File: config.mk
export PLATFORM = asap7
export DESIGN_NAME = vga_fb_arbiter
export DESIGN_NICKNAME = d
export VERILOG_FILES = /design/src/rtl/vga_pkg.sv /design/src/rtl/fb_addr_calc.sv /design/src/rtl/vga_fb_arbiter.sv
export SDC_FILE = /design/constraint.sdc
export NUM_CORES = 1
export LEC_CHECK = 0
export CAP_MARGIN = 20
export CORE_UTILIZATION = 60
export CORNER = BC
export CTS_CLUSTER_DIAMETER = 25
export DETAILED_ROUTE_END_ITERATION = 6
export DONT_BUFFER_PORTS = 1
export PLACE_DENSITY = 0.76
export SYNTH_ARGS = -nofsm -noshare
export SYNTH_HDL_FRONTEND = slang
export SYNTH_SLANG_ARGS = --single-unit
export TNS_END_PERCENT = 50
File: constraint.sdc
# times in ps, capacitances in fF
create_clock -name CLOCK_50 -period 330 [get_ports CLOCK_50]
set_input_delay 33 -clock CLOCK_50 [delete_from_list [all_inputs] [get_ports CLOCK_50]]
set_output_delay 33 -clock CLOCK_50 [all_outputs]
set_load 0.5 [all_outputs]
File: src/rtl/vga_pkg.sv
// Shared framebuffer geometry, address width and arbiter state encoding.
package vga_pkg;
   localparam int unsigned FB_W      = 640;
   localparam int unsigned FB_H      = 480;
   localparam int unsigned FB_ADDR_W = 19;
   localparam int unsigned PIX_W_DEF = 8;

   typedef enum logic [1:0] {
      IDLE    = 2'd0,
      DISP_RD = 2'd1,
      WR      = 2'd2
   } arb_state_t;
endpackage

File: src/rtl/fb_addr_calc.sv
// Scan position to linear framebuffer address; row*640 built from two shifts.
module fb_addr_calc
   import vga_pkg::*;
(
   input  logic [8:0]           row,
   input  logic [9:0]           col,
   output logic [FB_ADDR_W-1:0] addr_c
);
   assign addr_c = (FB_ADDR_W'(row) << 9) + (FB_ADDR_W'(row) << 7) + FB_ADDR_W'(col);
endmodule

File: src/rtl/vga_fb_arbiter.sv
// Single-port framebuffer arbiter: display fetch always beats draw-engine writes.
// Optional stall statistics counter enabled with VGA_ARB_STATS_EN.
module vga_fb_arbiter #(
   parameter int unsigned PIX_W = vga_pkg::PIX_W_DEF,
   parameter int unsigned FB_W  = vga_pkg::FB_W,
   parameter int unsigned FB_H  = vga_pkg::FB_H
) (
   input  logic                          CLOCK_50,
   input  logic                          reset,
   input  logic                          blank,
   input  logic [8:0]                    row,
   input  logic [9:0]                    col,
   input  logic                          wr_valid,
   output logic                          wr_ready,
   input  logic [vga_pkg::FB_ADDR_W-1:0] wr_addr,
   input  logic [PIX_W-1:0]              wr_data,
   output logic [vga_pkg::FB_ADDR_W-1:0] mem_addr,
   output logic                          mem_we,
   output logic [PIX_W-1:0]              mem_wdata,
   input  logic [PIX_W-1:0]              mem_rdata,
   output logic [PIX_W-1:0]              pixel,
`ifdef VGA_ARB_STATS_EN
   output logic [15:0]                   stall_count,
`endif
   output logic                          pixel_valid
);
   import vga_pkg::FB_ADDR_W, vga_pkg::arb_state_t, vga_pkg::IDLE, vga_pkg::DISP_RD, vga_pkg::WR;

   localparam int unsigned FB_SIZE = FB_W * FB_H;

   arb_state_t           state, state_d;
   logic                 pend, pend_d;
   logic [FB_ADDR_W-1:0] mem_addr_d;
   logic                 mem_we_d;
   logic [PIX_W-1:0]     mem_wdata_d;
   logic [9:0]           col_q;
   logic                 blank_q;
   logic [FB_ADDR_W-1:0] disp_addr_c, disp_addr_q;
   logic                 trigger_c;
   logic                 in_range_c;
   logic                 rd_q;

   fb_addr_calc u_addr (
      .row    (row),
      .col    (col),
      .addr_c (disp_addr_c)
   );

   assign trigger_c  = (!blank && (col != col_q)) || (blank_q && !blank);
   assign in_range_c = 32'(wr_addr) < FB_SIZE;
   assign wr_ready   = !reset && (state == IDLE) && !trigger_c && !pend;

   // Next state and next registered memory-port values
   always_comb begin
      state_d     = state;
      pend_d      = pend;
      mem_addr_d  = mem_addr;
      mem_we_d    = 1'b0;
      mem_wdata_d = mem_wdata;
      if (trigger_c) pend_d = 1'b1;
      case (state)
         IDLE: begin
            if (trigger_c || pend) begin
               state_d    = DISP_RD;
               pend_d     = 1'b0;
               mem_addr_d = trigger_c ? disp_addr_c : disp_addr_q;
            end else if (wr_valid) begin
               state_d     = WR;
               mem_addr_d  = wr_addr;
               mem_wdata_d = wr_data;
               mem_we_d    = in_range_c;
            end
         end
         DISP_RD: state_d = IDLE;
         WR:      state_d = IDLE;
         default: state_d = IDLE;
      endcase
   end

   always_ff @(posedge CLOCK_50) begin
      if (reset) begin
         state     <= IDLE;
         pend      <= 1'b0;
         mem_addr  <= '0;
         mem_we    <= 1'b0;
         mem_wdata <= '0;
      end else begin
         state     <= state_d;
         pend      <= pend_d;
         mem_addr  <= mem_addr_d;
         mem_we    <= mem_we_d;
         mem_wdata <= mem_wdata_d;
      end
   end

   // Scan history, newest display address and read-data capture
   always_ff @(posedge CLOCK_50) begin
      if (reset) begin
         col_q       <= '0;
         blank_q     <= 1'b1;
         disp_addr_q <= '0;
         rd_q        <= 1'b0;
         pixel       <= '0;
         pixel_valid <= 1'b0;
      end else begin
         col_q       <= col;
         blank_q     <= blank;
         rd_q        <= (state == DISP_RD);
         pixel_valid <= rd_q;
         if (trigger_c) disp_addr_q <= disp_addr_c;
         if (rd_q)      pixel       <= mem_rdata;
      end
   end

`ifdef VGA_ARB_STATS_EN
   always_ff @(posedge CLOCK_50) begin
      if (reset) begin
         stall_count <= '0;
      end else if (wr_valid && !wr_ready && (stall_count != 16'hFFFF)) begin
         stall_count <= stall_count + 16'd1;
      end
   end
`endif
endmodule

File: asap7_excerpts/config.mk
# Excerpt of asap7/config.mk
# A value set with ?= is a default, which the design's own settings replace.
export DONT_USE_CELLS          = *x1p*_ASAP7* *xp*_ASAP7*
export DONT_USE_CELLS          += SDF* ICG*
export PLACE_DENSITY ?= 0.60
export MIN_ROUTING_LAYER       ?= M2
export MIN_CLK_ROUTING_LAYER   ?= M4
export MAX_ROUTING_LAYER       ?= M7
File: asap7_excerpts/tech.lef
# Excerpt of asap7/lef/asap7_tech_1x_201209.lef
LAYER M1
  TYPE ROUTING ;
  DIRECTION VERTICAL ;
  PITCH 0.036 ;
  WIDTH 0.018 ;
END M1
LAYER M2
  TYPE ROUTING ;
  DIRECTION HORIZONTAL ;
  WIDTH 0.018 ;
  PITCH 0.045 0.036 ;
END M2
LAYER M3
  TYPE ROUTING ;
  DIRECTION VERTICAL ;
  PITCH 0.036 ;
  WIDTH 0.018 ;
END M3
LAYER M4
  TYPE ROUTING ;
  DIRECTION HORIZONTAL ;
  PITCH 0.048 ;
  WIDTH 0.024 ;
END M4
LAYER M5
  TYPE ROUTING ;
  DIRECTION VERTICAL ;
  PITCH 0.048 ;
  WIDTH 0.024 ;
END M5
LAYER M6
  TYPE ROUTING ;
  DIRECTION HORIZONTAL ;
  PITCH 0.064 ;
  WIDTH 0.032 ;
END M6
LAYER M7
  TYPE ROUTING ;
  DIRECTION VERTICAL ;
  PITCH 0.064 ;
  WIDTH 0.032 ;
  TYPE ROUTING ;
  DIRECTION VERTICAL ;
END M7
# Excerpt of asap7/lef/asap7sc7p5t_28_R_1x_220121a.lef
SITE asap7sc7p5t
  CLASS CORE ;
  SIZE 0.054 BY 0.270 ;
END asap7sc7p5t
File: asap7_excerpts/setRC.tcl
# Excerpt of asap7/setRC.tcl
# kohm/um and fF/um, for estimates until the routed wires are extracted.
set_layer_rc -layer M2 -resistance 4.62311E-02 -capacitance 1.84542E-01
set_layer_rc -layer M3 -resistance 3.63251E-02 -capacitance 1.53955E-01
set_layer_rc -layer M4 -resistance 2.03083E-02 -capacitance 1.89434E-01
set_layer_rc -layer M5 -resistance 1.93005E-02 -capacitance 1.71593E-01
set_layer_rc -layer M6 -resistance 1.18619E-02 -capacitance 1.76146E-01
set_layer_rc -layer M7 -resistance 1.25311E-02 -capacitance 1.47030E-01
set_wire_rc -signal -resistance 3.23151E-02 -capacitance 1.73323E-01
set_wire_rc -clock -resistance 5.13971E-02 -capacitance 1.44549E-01
File: asap7_excerpts/cells.lib
/* An excerpt, not the whole library; the values are those that the flow read. Cells: for some kinds
   of gate, the type with the most total area after synthesis. It also covers part of the worst
   setup path after synthesis. Some of that path's arcs have their delay table, with only the index
   points near the path's slews and loads. Of an arc's conditions, only those that set its delay on
   the path are kept. Further tables are examples, with their first few index points only. Units and
   nominal conditions, the same in each file, are given once. Everything else is left out. */
/* asap7/lib/NLDM/asap7sc7p5t_AO_RVT_FF_nldm_211120.lib.gz */
library (asap7sc7p5t_AO_RVT_FF_nldm_211120) {
  delay_model : table_lookup;
  capacitive_load_unit (1,ff);
  leakage_power_unit : "1pW";
  time_unit : "1ps";
  voltage_unit : "1V";
  nom_temperature : 0;
  nom_voltage : 0.77;
  operating_conditions (PVT_0P77V_0C) {
    process : 1;
    temperature : 0;
    voltage : 0.77;
  }
  lu_table_template (delay_template_7x7_x1) {
    variable_1 : input_net_transition;
    variable_2 : total_output_net_capacitance;
  }
  cell (AO21x1_ASAP7_75t_R) {
    area : 0.08748;
    pin (Y) {
      direction : output;
      function : "(A1 * A2) + (B)";
      timing () {
        related_pin : "A2";
        timing_sense : positive_unate;
        timing_type : combinational;
        cell_fall (delay_template_7x7_x1) {
          index_1 ("5, 10");
          index_2 ("0.72, 1.44");
          values ( \
            "13.5205, 15.6911", \
            "14.8948, 17.0571" \
          );
        }
      }
    }
    pin (A1) {
      direction : input;
      capacitance : 0.620008;
    }
    pin (A2) {
      direction : input;
      capacitance : 0.634173;
    }
    pin (B) {
      direction : input;
      capacitance : 0.634463;
    }
  }
}
/* asap7/lib/NLDM/asap7sc7p5t_INVBUF_RVT_FF_nldm_220122.lib.gz */
library (asap7sc7p5t_INVBUF_RVT_FF_nldm_211120) {
  lu_table_template (delay_template_7x7_x1) {
    variable_1 : input_net_transition;
    variable_2 : total_output_net_capacitance;
  }
  cell (INVx1_ASAP7_75t_R) {
    area : 0.04374;
    pin (Y) {
      direction : output;
      function : "!A";
      timing () {
        related_pin : "A";
        timing_sense : negative_unate;
        timing_type : combinational;
        cell_rise (delay_template_7x7_x1) {
          index_1 ("5, 10, 20");
          index_2 ("0.72, 1.44, 2.88");
          values ( \
            "5.14806, 7.10554, 10.9386", \
            "6.61307, 8.77241, 12.5882", \
            "8.68634, 11.5546, 16.0743" \
          );
        }
      }
    }
    pin (A) {
      direction : input;
      capacitance : 0.683716;
    }
  }
}
/* asap7/lib/NLDM/asap7sc7p5t_OA_RVT_FF_nldm_211120.lib.gz */
library (asap7sc7p5t_OA_RVT_FF_nldm_211120) {
  lu_table_template (delay_template_7x7_x1) {
    variable_1 : input_net_transition;
    variable_2 : total_output_net_capacitance;
  }
  cell (OA211x2_ASAP7_75t_R) {
    area : 0.11664;
    leakage_power () {
      value : 109.87;
    }
    pin (Y) {
      direction : output;
      function : "(A1 * B * C) + (A2 * B * C)";
    }
    pin (A1) {
      direction : input;
      capacitance : 0.541166;
    }
    pin (A2) {
      direction : input;
      capacitance : 0.570419;
    }
    pin (B) {
      direction : input;
      capacitance : 0.437017;
    }
    pin (C) {
      direction : input;
      capacitance : 0.447261;
    }
  }
  cell (OA21x2_ASAP7_75t_R) {
    area : 0.10206;
    pin (Y) {
      direction : output;
      function : "(A1 * B) + (A2 * B)";
      timing () {
        related_pin : "A2";
        timing_sense : positive_unate;
        timing_type : combinational;
        cell_fall (delay_template_7x7_x1) {
          index_1 ("5, 10");
          index_2 ("1.44, 2.88");
          values ( \
            "16.8908, 19.3758", \
            "18.2879, 20.7219" \
          );
        }
      }
    }
    pin (A1) {
      direction : input;
      capacitance : 0.618357;
    }
    pin (A2) {
      direction : input;
      capacitance : 0.64849;
    }
    pin (B) {
      direction : input;
      capacitance : 0.636321;
    }
  }
}
/* asap7/lib/NLDM/asap7sc7p5t_SIMPLE_RVT_FF_nldm_211120.lib.gz */
library (asap7sc7p5t_SIMPLE_RVT_FF_nldm_250407) {
  lu_table_template (delay_template_7x7) {
    variable_1 : input_net_transition;
    variable_2 : total_output_net_capacitance;
  }
  cell (AND2x2_ASAP7_75t_R) {
    area : 0.08748;
    pin (Y) {
      direction : output;
      function : "(A * B)";
      timing () {
        related_pin : "B";
        timing_sense : positive_unate;
        timing_type : combinational;
        cell_rise (delay_template_7x7) {
          index_1 ("10, 20, 40");
          index_2 ("1.44, 2.88");
          values ( \
            "16.0074, 18.5079", \
            "18.674, 21.1732", \
            "22.2, 24.7497" \
          );
        }
      }
    }
    pin (A) {
      direction : input;
      capacitance : 0.565527;
    }
    pin (B) {
      direction : input;
      capacitance : 0.577011;
    }
  }
  cell (FAx1_ASAP7_75t_R) {
    area : 0.20412;
    pin (CON) {
      direction : output;
      function : "(!A * !B) + (!A * !CI) + (!B * !CI)";
      timing () {
        related_pin : "CI";
        timing_sense : negative_unate;
        timing_type : combinational;
        when : "(!A * B)";
        cell_rise (delay_template_7x7) {
          index_1 ("40, 80, 160");
          index_2 ("1.44, 2.88, 5.76");
          values ( \
            "27.7676, 35.8551, 50.8996", \
            "36.0523, 46.5197, 63.7903", \
            "47.439, 60.9668, 83.2717" \
          );
        }
      }
    }
    pin (SN) {
      direction : output;
      function : "(A * B * !CI) + (A * !B * CI) + (!A * B * CI) + (!A * !B * !CI)";
    }
    pin (A) {
      direction : input;
      capacitance : 2.04328;
    }
    pin (B) {
      direction : input;
      capacitance : 2.24198;
    }
    pin (CI) {
      direction : input;
      capacitance : 1.65129;
    }
  }
  cell (MAJx2_ASAP7_75t_R) {
    area : 0.13122;
    pin (Y) {
      direction : output;
      function : "(A * B) + (A * C) + (B * C)";
      timing () {
        related_pin : "B";
        timing_sense : positive_unate;
        timing_type : combinational;
        when : "(A * !C)";
        cell_fall (delay_template_7x7) {
          index_1 ("20, 40");
          index_2 ("1.44, 2.88");
          values ( \
            "24.8985, 27.4267", \
            "30.1929, 32.8111" \
          );
        }
      }
    }
    pin (A) {
      direction : input;
      capacitance : 0.660089;
    }
    pin (B) {
      direction : input;
      capacitance : 1.2507;
    }
    pin (C) {
      direction : input;
      capacitance : 1.07706;
    }
  }
  cell (NAND2x1_ASAP7_75t_R) {
    area : 0.08748;
    cell_leakage_power : 73.0228;
    leakage_power () {
      value : 73.0228;
    }
    pin (Y) {
      direction : output;
      function : "(!A) + (!B)";
    }
    pin (A) {
      direction : input;
      capacitance : 1.07898;
    }
    pin (B) {
      direction : input;
      capacitance : 1.08055;
    }
  }
  cell (XNOR2x2_ASAP7_75t_R) {
    area : 0.16038;
    pin (Y) {
      direction : output;
      function : "(A * B) + (!A * !B)";
      timing () {
        related_pin : "B";
        timing_sense : negative_unate;
        timing_type : combinational;
        when : "!A";
        cell_fall (delay_template_7x7) {
          index_1 ("5, 10, 20");
          index_2 ("1.44, 2.88");
          values ( \
            "24.56, 27.1547", \
            "25.7601, 28.3497", \
            "27.6704, 30.2613" \
          );
        }
      }
    }
    pin (A) {
      direction : input;
      capacitance : 1.08224;
    }
    pin (B) {
      direction : input;
      capacitance : 1.01434;
    }
  }
}
/* asap7/lib/NLDM/asap7sc7p5t_SEQ_RVT_FF_nldm_220123.lib */
library (asap7sc7p5t_SEQ_RVT_FF_nldm_220123) {
  power_lut_template (passive_power_template_7x1) {
    variable_1 : input_transition_time;
  }
  cell (DFFHQNx1_ASAP7_75t_R) {
    area : 0.2916;
    leakage_power () {
      value : 150.698;
    }
    pin (QN) {
      direction : output;
      function : "IQN";
    }
    pin (CLK) {
      direction : input;
      capacitance : 0.52201;
      internal_power () {
        when : "(!D * !QN)";
        fall_power (passive_power_template_7x1) {
          index_1 ("5, 10, 20");
          values ( \
            "0.729938, 0.724046, 0.718802" \
          );
        }
      }
    }
    pin (D) {
      direction : input;
      capacitance : 0.62135;
    }
    ff (IQN,IQNN) {
      clocked_on : "CLK";
      next_state : "!D";
    }
  }
}
* Word-level counts from Yosys, hierarchy flattened
Cells that the tools add are included.
Storage, ports and cells: bits in registers 71, output and inout bits 38
Operators by class: add/sub/neg operators 2, order comparisons 1, equality and inequality tests 2, mux-type cells 8, bitwise gates (word level) 3, reduce and logical (&&, ||, !) cells 18
Operator list (number):
- 19-bit 2-to-1 mux | 3
- 18-bit by 16-bit adder with 19-bit output | 1
- 19-bit by 10-bit adder with 19-bit output | 1
- 19-bit < comparator (second input constant) | 1
- 10-bit inequality test | 1
- 1-bit logical AND | 5
- 1-bit 2-to-1 mux | 5
- 1-bit logical NOT | 4
- 4-bit OR reduction | 1
- 1-bit inverter | 3
- 3-bit AND reduction | 1
- 3-bit OR reduction | 1
- 2-bit by 1-bit == test with 1-bit output (second input constant) | 1
- 2-bit logical NOT | 1
- 1-bit logical OR | 2
- 2-bit AND reduction | 1
- 2-bit nonzero test | 1
- 2-bit OR reduction | 1

* Depth between registers and ports, before layout
depth in word-level cells 6, mapped depth 13, depth with buffers taken out 12

* Cells and area by module
From an unflattened synthesis, not the netlist that was laid out.
Second synthesis, totals: cells, all modules 464, area, all modules 61.659 µm²
By module, submodules not included:
- vga_fb_arbiter | times used 1, cells an instance 338, area each 47.589 µm², sequential area each 20.704 µm²
- fb_addr_calc | times used 1, cells an instance 126, area each 14.070 µm², sequential area each 0.000 µm²

* Worst setup path before layout
No wires, ideal clock.
path type input -> register, from input port row[2], to register mem_addr[14] in the netlist's numbering, library setup time 10.1 ps, data arrival time 299.4 ps, slack 20.4 ps, stages 12, path buffers 0, cells stage by stage INVx1 > FAx1 > FAx1 > INVx1 > MAJx2 > AO21x1 > AOI21x1 > AND2x2 > XNOR2x2 > OA21x2 > AO21x1 > OA211x2
On the way: word-level cells in the longest chain between the ends 4
Ends and longest elaborated chain:
- start, declared | line vga_fb_arbiter.sv:11 | input logic [8:0] row,
- 18-bit by 16-bit adder with 19-bit output | line fb_addr_calc.sv:9 | assign addr_c = (FB_ADDR_W'(row) << 9) + (FB_ADDR_W'(row) << 7) + FB_ADDR_W'(col);
- 19-bit by 10-bit adder with 19-bit output | line fb_addr_calc.sv:9
- 19-bit 2-to-1 mux
- 19-bit 2-to-1 mux | line vga_fb_arbiter.sv:63 | if (trigger_c || pend) begin
- end signal, assigned | line vga_fb_arbiter.sv:90 | mem_addr <= mem_addr_d;
- end, declared | line vga_fb_arbiter.sv:17 | output logic [vga_pkg::FB_ADDR_W-1:0] mem_addr,
Every way passes these cells. A chain may end at the register's enable or synchronous reset.

* Final worst setup path
from register col_q[6], to register mem_addr[0] in the netlist's numbering
On the way: word-level cells in the longest chain between the ends 6
Ends and longest elaborated chain:
- start, declared | line vga_fb_arbiter.sv:36 | logic [9:0] col_q;
- start signal, assigned | line vga_fb_arbiter.sv:106 | col_q <= col;
- 10-bit inequality test * | line vga_fb_arbiter.sv:49 | assign trigger_c = (!blank && (col != col_q)) || (blank_q && !blank);
- 1-bit logical AND * | line vga_fb_arbiter.sv:49
- 1-bit logical OR * | line vga_fb_arbiter.sv:49
- 1-bit logical OR | line vga_fb_arbiter.sv:63
- 2-bit nonzero test (no source line)
- 2-bit AND reduction (no source line)
Every way passes the cells marked *; elsewhere a longest branch is shown, timed or not.

* The excerpt's cells in the synthesized netlist
Cells by type:
- DFFHQNx1 | number 71, area of all instances 20.704 µm²
- OA211x2 | number 39, area of all instances 4.549 µm²
- NAND2x1 | number 42, area of all instances 3.674 µm²
- AO21x1 | number 39, area of all instances 3.412 µm²
- AND2x2 | number 27, area of all instances 2.362 µm²
- INVx1 | number 51, area of all instances 2.231 µm²
- XNOR2x2 | number 12, area of all instances 1.925 µm²
- OA21x2 | number 12, area of all instances 1.225 µm²
- FAx1 | number 3, area of all instances 0.612 µm²
- MAJx2 | number 1, area of all instances 0.131 µm²
- types not in the excerpt (26) | number 152, area of all instances 16.461 µm²
- total | number 449, area of all instances 57.285 µm²

* Cell delays on the worst setup path before layout
No wires, ideal clock.
Start of the path: path type input -> register, input arrival 33.0 ps
Arcs:
- INVx1 | arc A -> Y, edge in and out fall -> rise, slew at the input 0.0 ps, fanout 1, output load 2.24 fF, arc delay 7.6 ps
- FAx1 | arc B -> SN, edge in and out rise -> fall, slew at the input 14.2 ps, fanout 4, output load 3.42 fF, arc delay 62.4 ps
- FAx1 | arc CI -> CON, edge in and out fall -> rise, slew at the input 53.4 ps, fanout 2, output load 1.60 fF, arc delay 31.5 ps
- INVx1 | arc A -> Y, edge in and out rise -> fall, slew at the input 43.6 ps, fanout 3, output load 2.50 fF, arc delay 17.6 ps
- MAJx2 | arc B -> Y, edge in and out fall -> fall, slew at the input 21.9 ps, fanout 2, output load 1.12 fF, arc delay 24.8 ps
- AO21x1 | arc A2 -> Y, edge in and out fall -> fall, slew at the input 8.1 ps, fanout 1, output load 1.24 fF, arc delay 15.9 ps
- AOI21x1 | arc A1 -> Y, edge in and out fall -> rise, slew at the input 9.8 ps, fanout 3, output load 1.84 fF, arc delay 11.1 ps
- AND2x2 | arc B -> Y, edge in and out rise -> rise, slew at the input 16.5 ps, fanout 1, output load 1.01 fF, arc delay 17.0 ps
- XNOR2x2 | arc B -> Y, edge in and out rise -> fall, slew at the input 7.4 ps, fanout 1, output load 0.65 fF, arc delay 23.7 ps
- OA21x2 | arc A2 -> Y, edge in and out fall -> fall, slew at the input 6.7 ps, fanout 2, output load 1.21 fF, arc delay 17.0 ps
- AO21x1 | arc A2 -> Y, edge in and out fall -> fall, slew at the input 7.7 ps, fanout 1, output load 0.43 fF, arc delay 13.4 ps
- OA211x2 | arc B -> Y, edge in and out fall -> fall, slew at the input 6.2 ps, fanout 1, output load 0.62 fF, arc delay 24.3 ps
End of the path: data arrival time 299.4 ps, data required time 319.9 ps, slack 20.4 ps

==> impl_metrics.ini <==
[setup_path]
start_kind = flip-flop
crit_arrival_ps = 313
cp.required_ps = 368
critPathLaunch = col_q[6]$_SDFF_PP0_
end_kind = flip-flop
crit_type = reg -> reg
reg2reg_from = col_q[6]$_SDFF_PP0_
critPathMaxFanout = 33

[clocking]
cts_buffer_depth = 2
cts_hold_buf = 44
insertion_delay_ps = 47
numCtsBuffers = 9
cts_setup_buffers = 0
clockRootBuffer = BUFx2
clkTransAtPathRegs_ps = 29
htreeDepth = 3
cts_resized = 0
tritoncts = built
cts.sinks = 71

[sta]
clock_skew_ps = 5.17
max-slew-margin-rel_pct = 41.2
hold_violations = 0
period_minus_slack_ps = 275
rsz0062_at_grt = no
slew_viol_final = 0
fmax_ghz = 3.64
fin_ws_ps = 54.9
max_slew.worst_pin.slew_ps = 188
setup_viol_count_final = 0
hold_slack_ps = 2.47
finalCritPeriodShare_pct = 83.4
tns_ps = 0

[global_routing]
grt_pass1_vias = 3598
grt_pass1_wl_um = 1710
grt-ovfl-total = 0
grt_max_degree = 45
grt.busiest_layer = M2
m3_usage_pct = 18.0
grt_use_m4_pct = 4.00
m2_usage_pct = 21.0
grt_util_all_layers_pct = 9.49

[power_and_ir_drop]
clkPwrFrac_pct = 26.8
ir_drop_v = 0.00355
p_seq_share_pct = 46.8
combinationalPowerShare_pct = 26.4
p_leak_nw = 38.9
switching_power_uw = 229
p_sw_share_pct = 28.8
power.density_nw_per_um2 = 12800
finalPower_uw = 794
p_int_uw = 565

[synthesis]
yosys-top-cells-count = DFFHQNx1 (71), INVx1 (51), NAND2x1 (42)
netlist_instances = 449
synth_top_flop_cell = DFFHQNx1
synth.yosys.warnings = 1
yosys.area.top_type = DFFHQNx1
synth_seq_cells = 71
yosysMostFrequentCell = DFFHQNx1
synthesis.area_um2 = 57.3
synth_cell_type_count = 36
synth.area.top_cells = DFFHQNx1 (36%), OA211x2 (7.9%), NAND2x1 (6.4%)
post_synth.cell_area_avg_um2 = 0.128
async_flop_share_pct = 0
ys_seq_area_share_pct = 36.1
synth_top_area_share_pct = 36.1
syn_nets = 510

[final_layout]
final_cell_area_um2 = 62.1
fin_cells = 556
antenna_cells = 0
final_util_pct = 67.6
nets = 543
final_layout_size_suffix_gt1_share_pct = 39.3
area_growth_pct = 8.45

[drt]
finalWirelength_um = 1060
firstDrtPassIters = 4
routedWlPerCell_um = 1.91
drt_iter0_drc = 81
route.detailed.drc = 0
via_per_inst = 6.88
ant_nets = 0
vias = 3826

[floorplanning]
core_area_um2 = 91.9
rows = 35
start_util_pct = 62.4
die_x_um = 11.8
io_pins = 96
dieArea_um2 = 139
dieHeight_um = 11.8

[min_path]
hold_class = in -> reg
hp-start = wr_addr[8]

[placement]
dp_hpwl_um = 757
gp_congestion = 0.541
port_buffers = 0
post-place-ws_ps = 28.7
placedInstanceArea_um2 = 57.2
placed_cells = 494

[run]
max_cap_viol_count = 0

[outcome]
status = finished, final reports clean
==> per-layer routing <==
layer / wire (um) / part of all wire, %
M2: 401 / 38
M3: 466 / 44
M4: 129 / 12
M5: 63 / 5.9
M6: 0 / 0
M7: 0 / 0
==> placed cells by master, fill, tap and decap left out, types with 2 or more instances in the layout <==
| cell type | count |
|---|---|
| BUFx2 | 56 |
| AO32x1 | 3 |
| NOR2x1 | 27 |
| FAx1 | 3 |
| XNOR2x2 | 12 |
| BUFx3 | 6 |
| XOR2x2 | 9 |
| OA211x2 | 39 |
| DFFHQNx1 | 71 |
| NAND2x1 | 42 |
| AND3x1 | 14 |
| AO21x1 | 39 |
| OR3x1 | 10 |
| AND2x2 | 27 |
| AOI211x1 | 6 |
| OAI21x1 | 3 |
| AOI21x1 | 8 |
| OA21x2 | 12 |
| INVx1 | 51 |
| INVx3 | 3 |
| XOR2x1 | 7 |
| AND2x4 | 2 |
| AND4x1 | 4 |
| OA31x2 | 2 |
| OR4x1 | 2 |
| OR2x2 | 15 |
==> final timing paths <==
| check | cells after the start | end | slack, ps |
|---|---|---|---|
| max | 10 | mem_addr[0]$_SDFFE_PP0P_ | 55 |
| max reg2reg | 10 | mem_addr[0]$_SDFFE_PP0P_ | 55 |
| min | 3 | mem_addr[8]$_SDFFE_PP0P_ | 2 |
| min reg2reg | 1 | rd_q$_SDFF_PP0_ | 39 |
==> power by group through the flow <==
| stage | Clock [mW] | Sequential (mW) | Combinational [mW] |
|---|---|---|---|
| after floorplan | 0 | 0.381 | 0.193 |
| after global placement | 0 | 0.384 | 0.191 |
| after detailed placement | 0 | 0.384 | 0.193 |
| after global routing | 0.224 | 0.374 | 0.219 |
| final | 0.213 | 0.372 | 0.209 |
| after CTS | 0.215 | 0.372 | 0.209 |
==> cell families (layout without fill, tap and decap cells) <==
kind of cell    count (synthesis)  count (layout)  synth area share, %
xor+xnor                       29              29                 8.32
simple gates                  147             147                 23.1
compound gates                116             116                 22.6
fa+ha+maj                       4               4                 1.30
flops                          71              71                 36.1
buf+inv                        82             119                 8.58
==> worst max-delay path, stage by stage, from the launching register on <==
cell and delay, ps:
DFFHQNx1 44, XOR2x1 17, AND4x1 23, AND5x1 33, OR2x2 23, BUFx3 41
NOR2x1 14, AO21x1 24, NAND2x1 10, AO21x1 14, OA211x2 19
==> state kept, by name, indices dropped and copies added, names as in the netlist, 2 cells and up <==
register and cells:
col_q 10, disp_addr_q 19, mem_addr 19, mem_wdata 8, pixel 8, state 2
==> cell type report <==
type	count	area, um2
flip-flops and latches	71	20.7
well taps	70	2.04
multi-input cells	296	31.7
clock buffers	11	1.21
clock inverters	4	0.321
repair buffers	53	3.95
inverters	51	2.23
fillers	479	29.7
No activity file was read; power rests on OpenSTA's default activity.
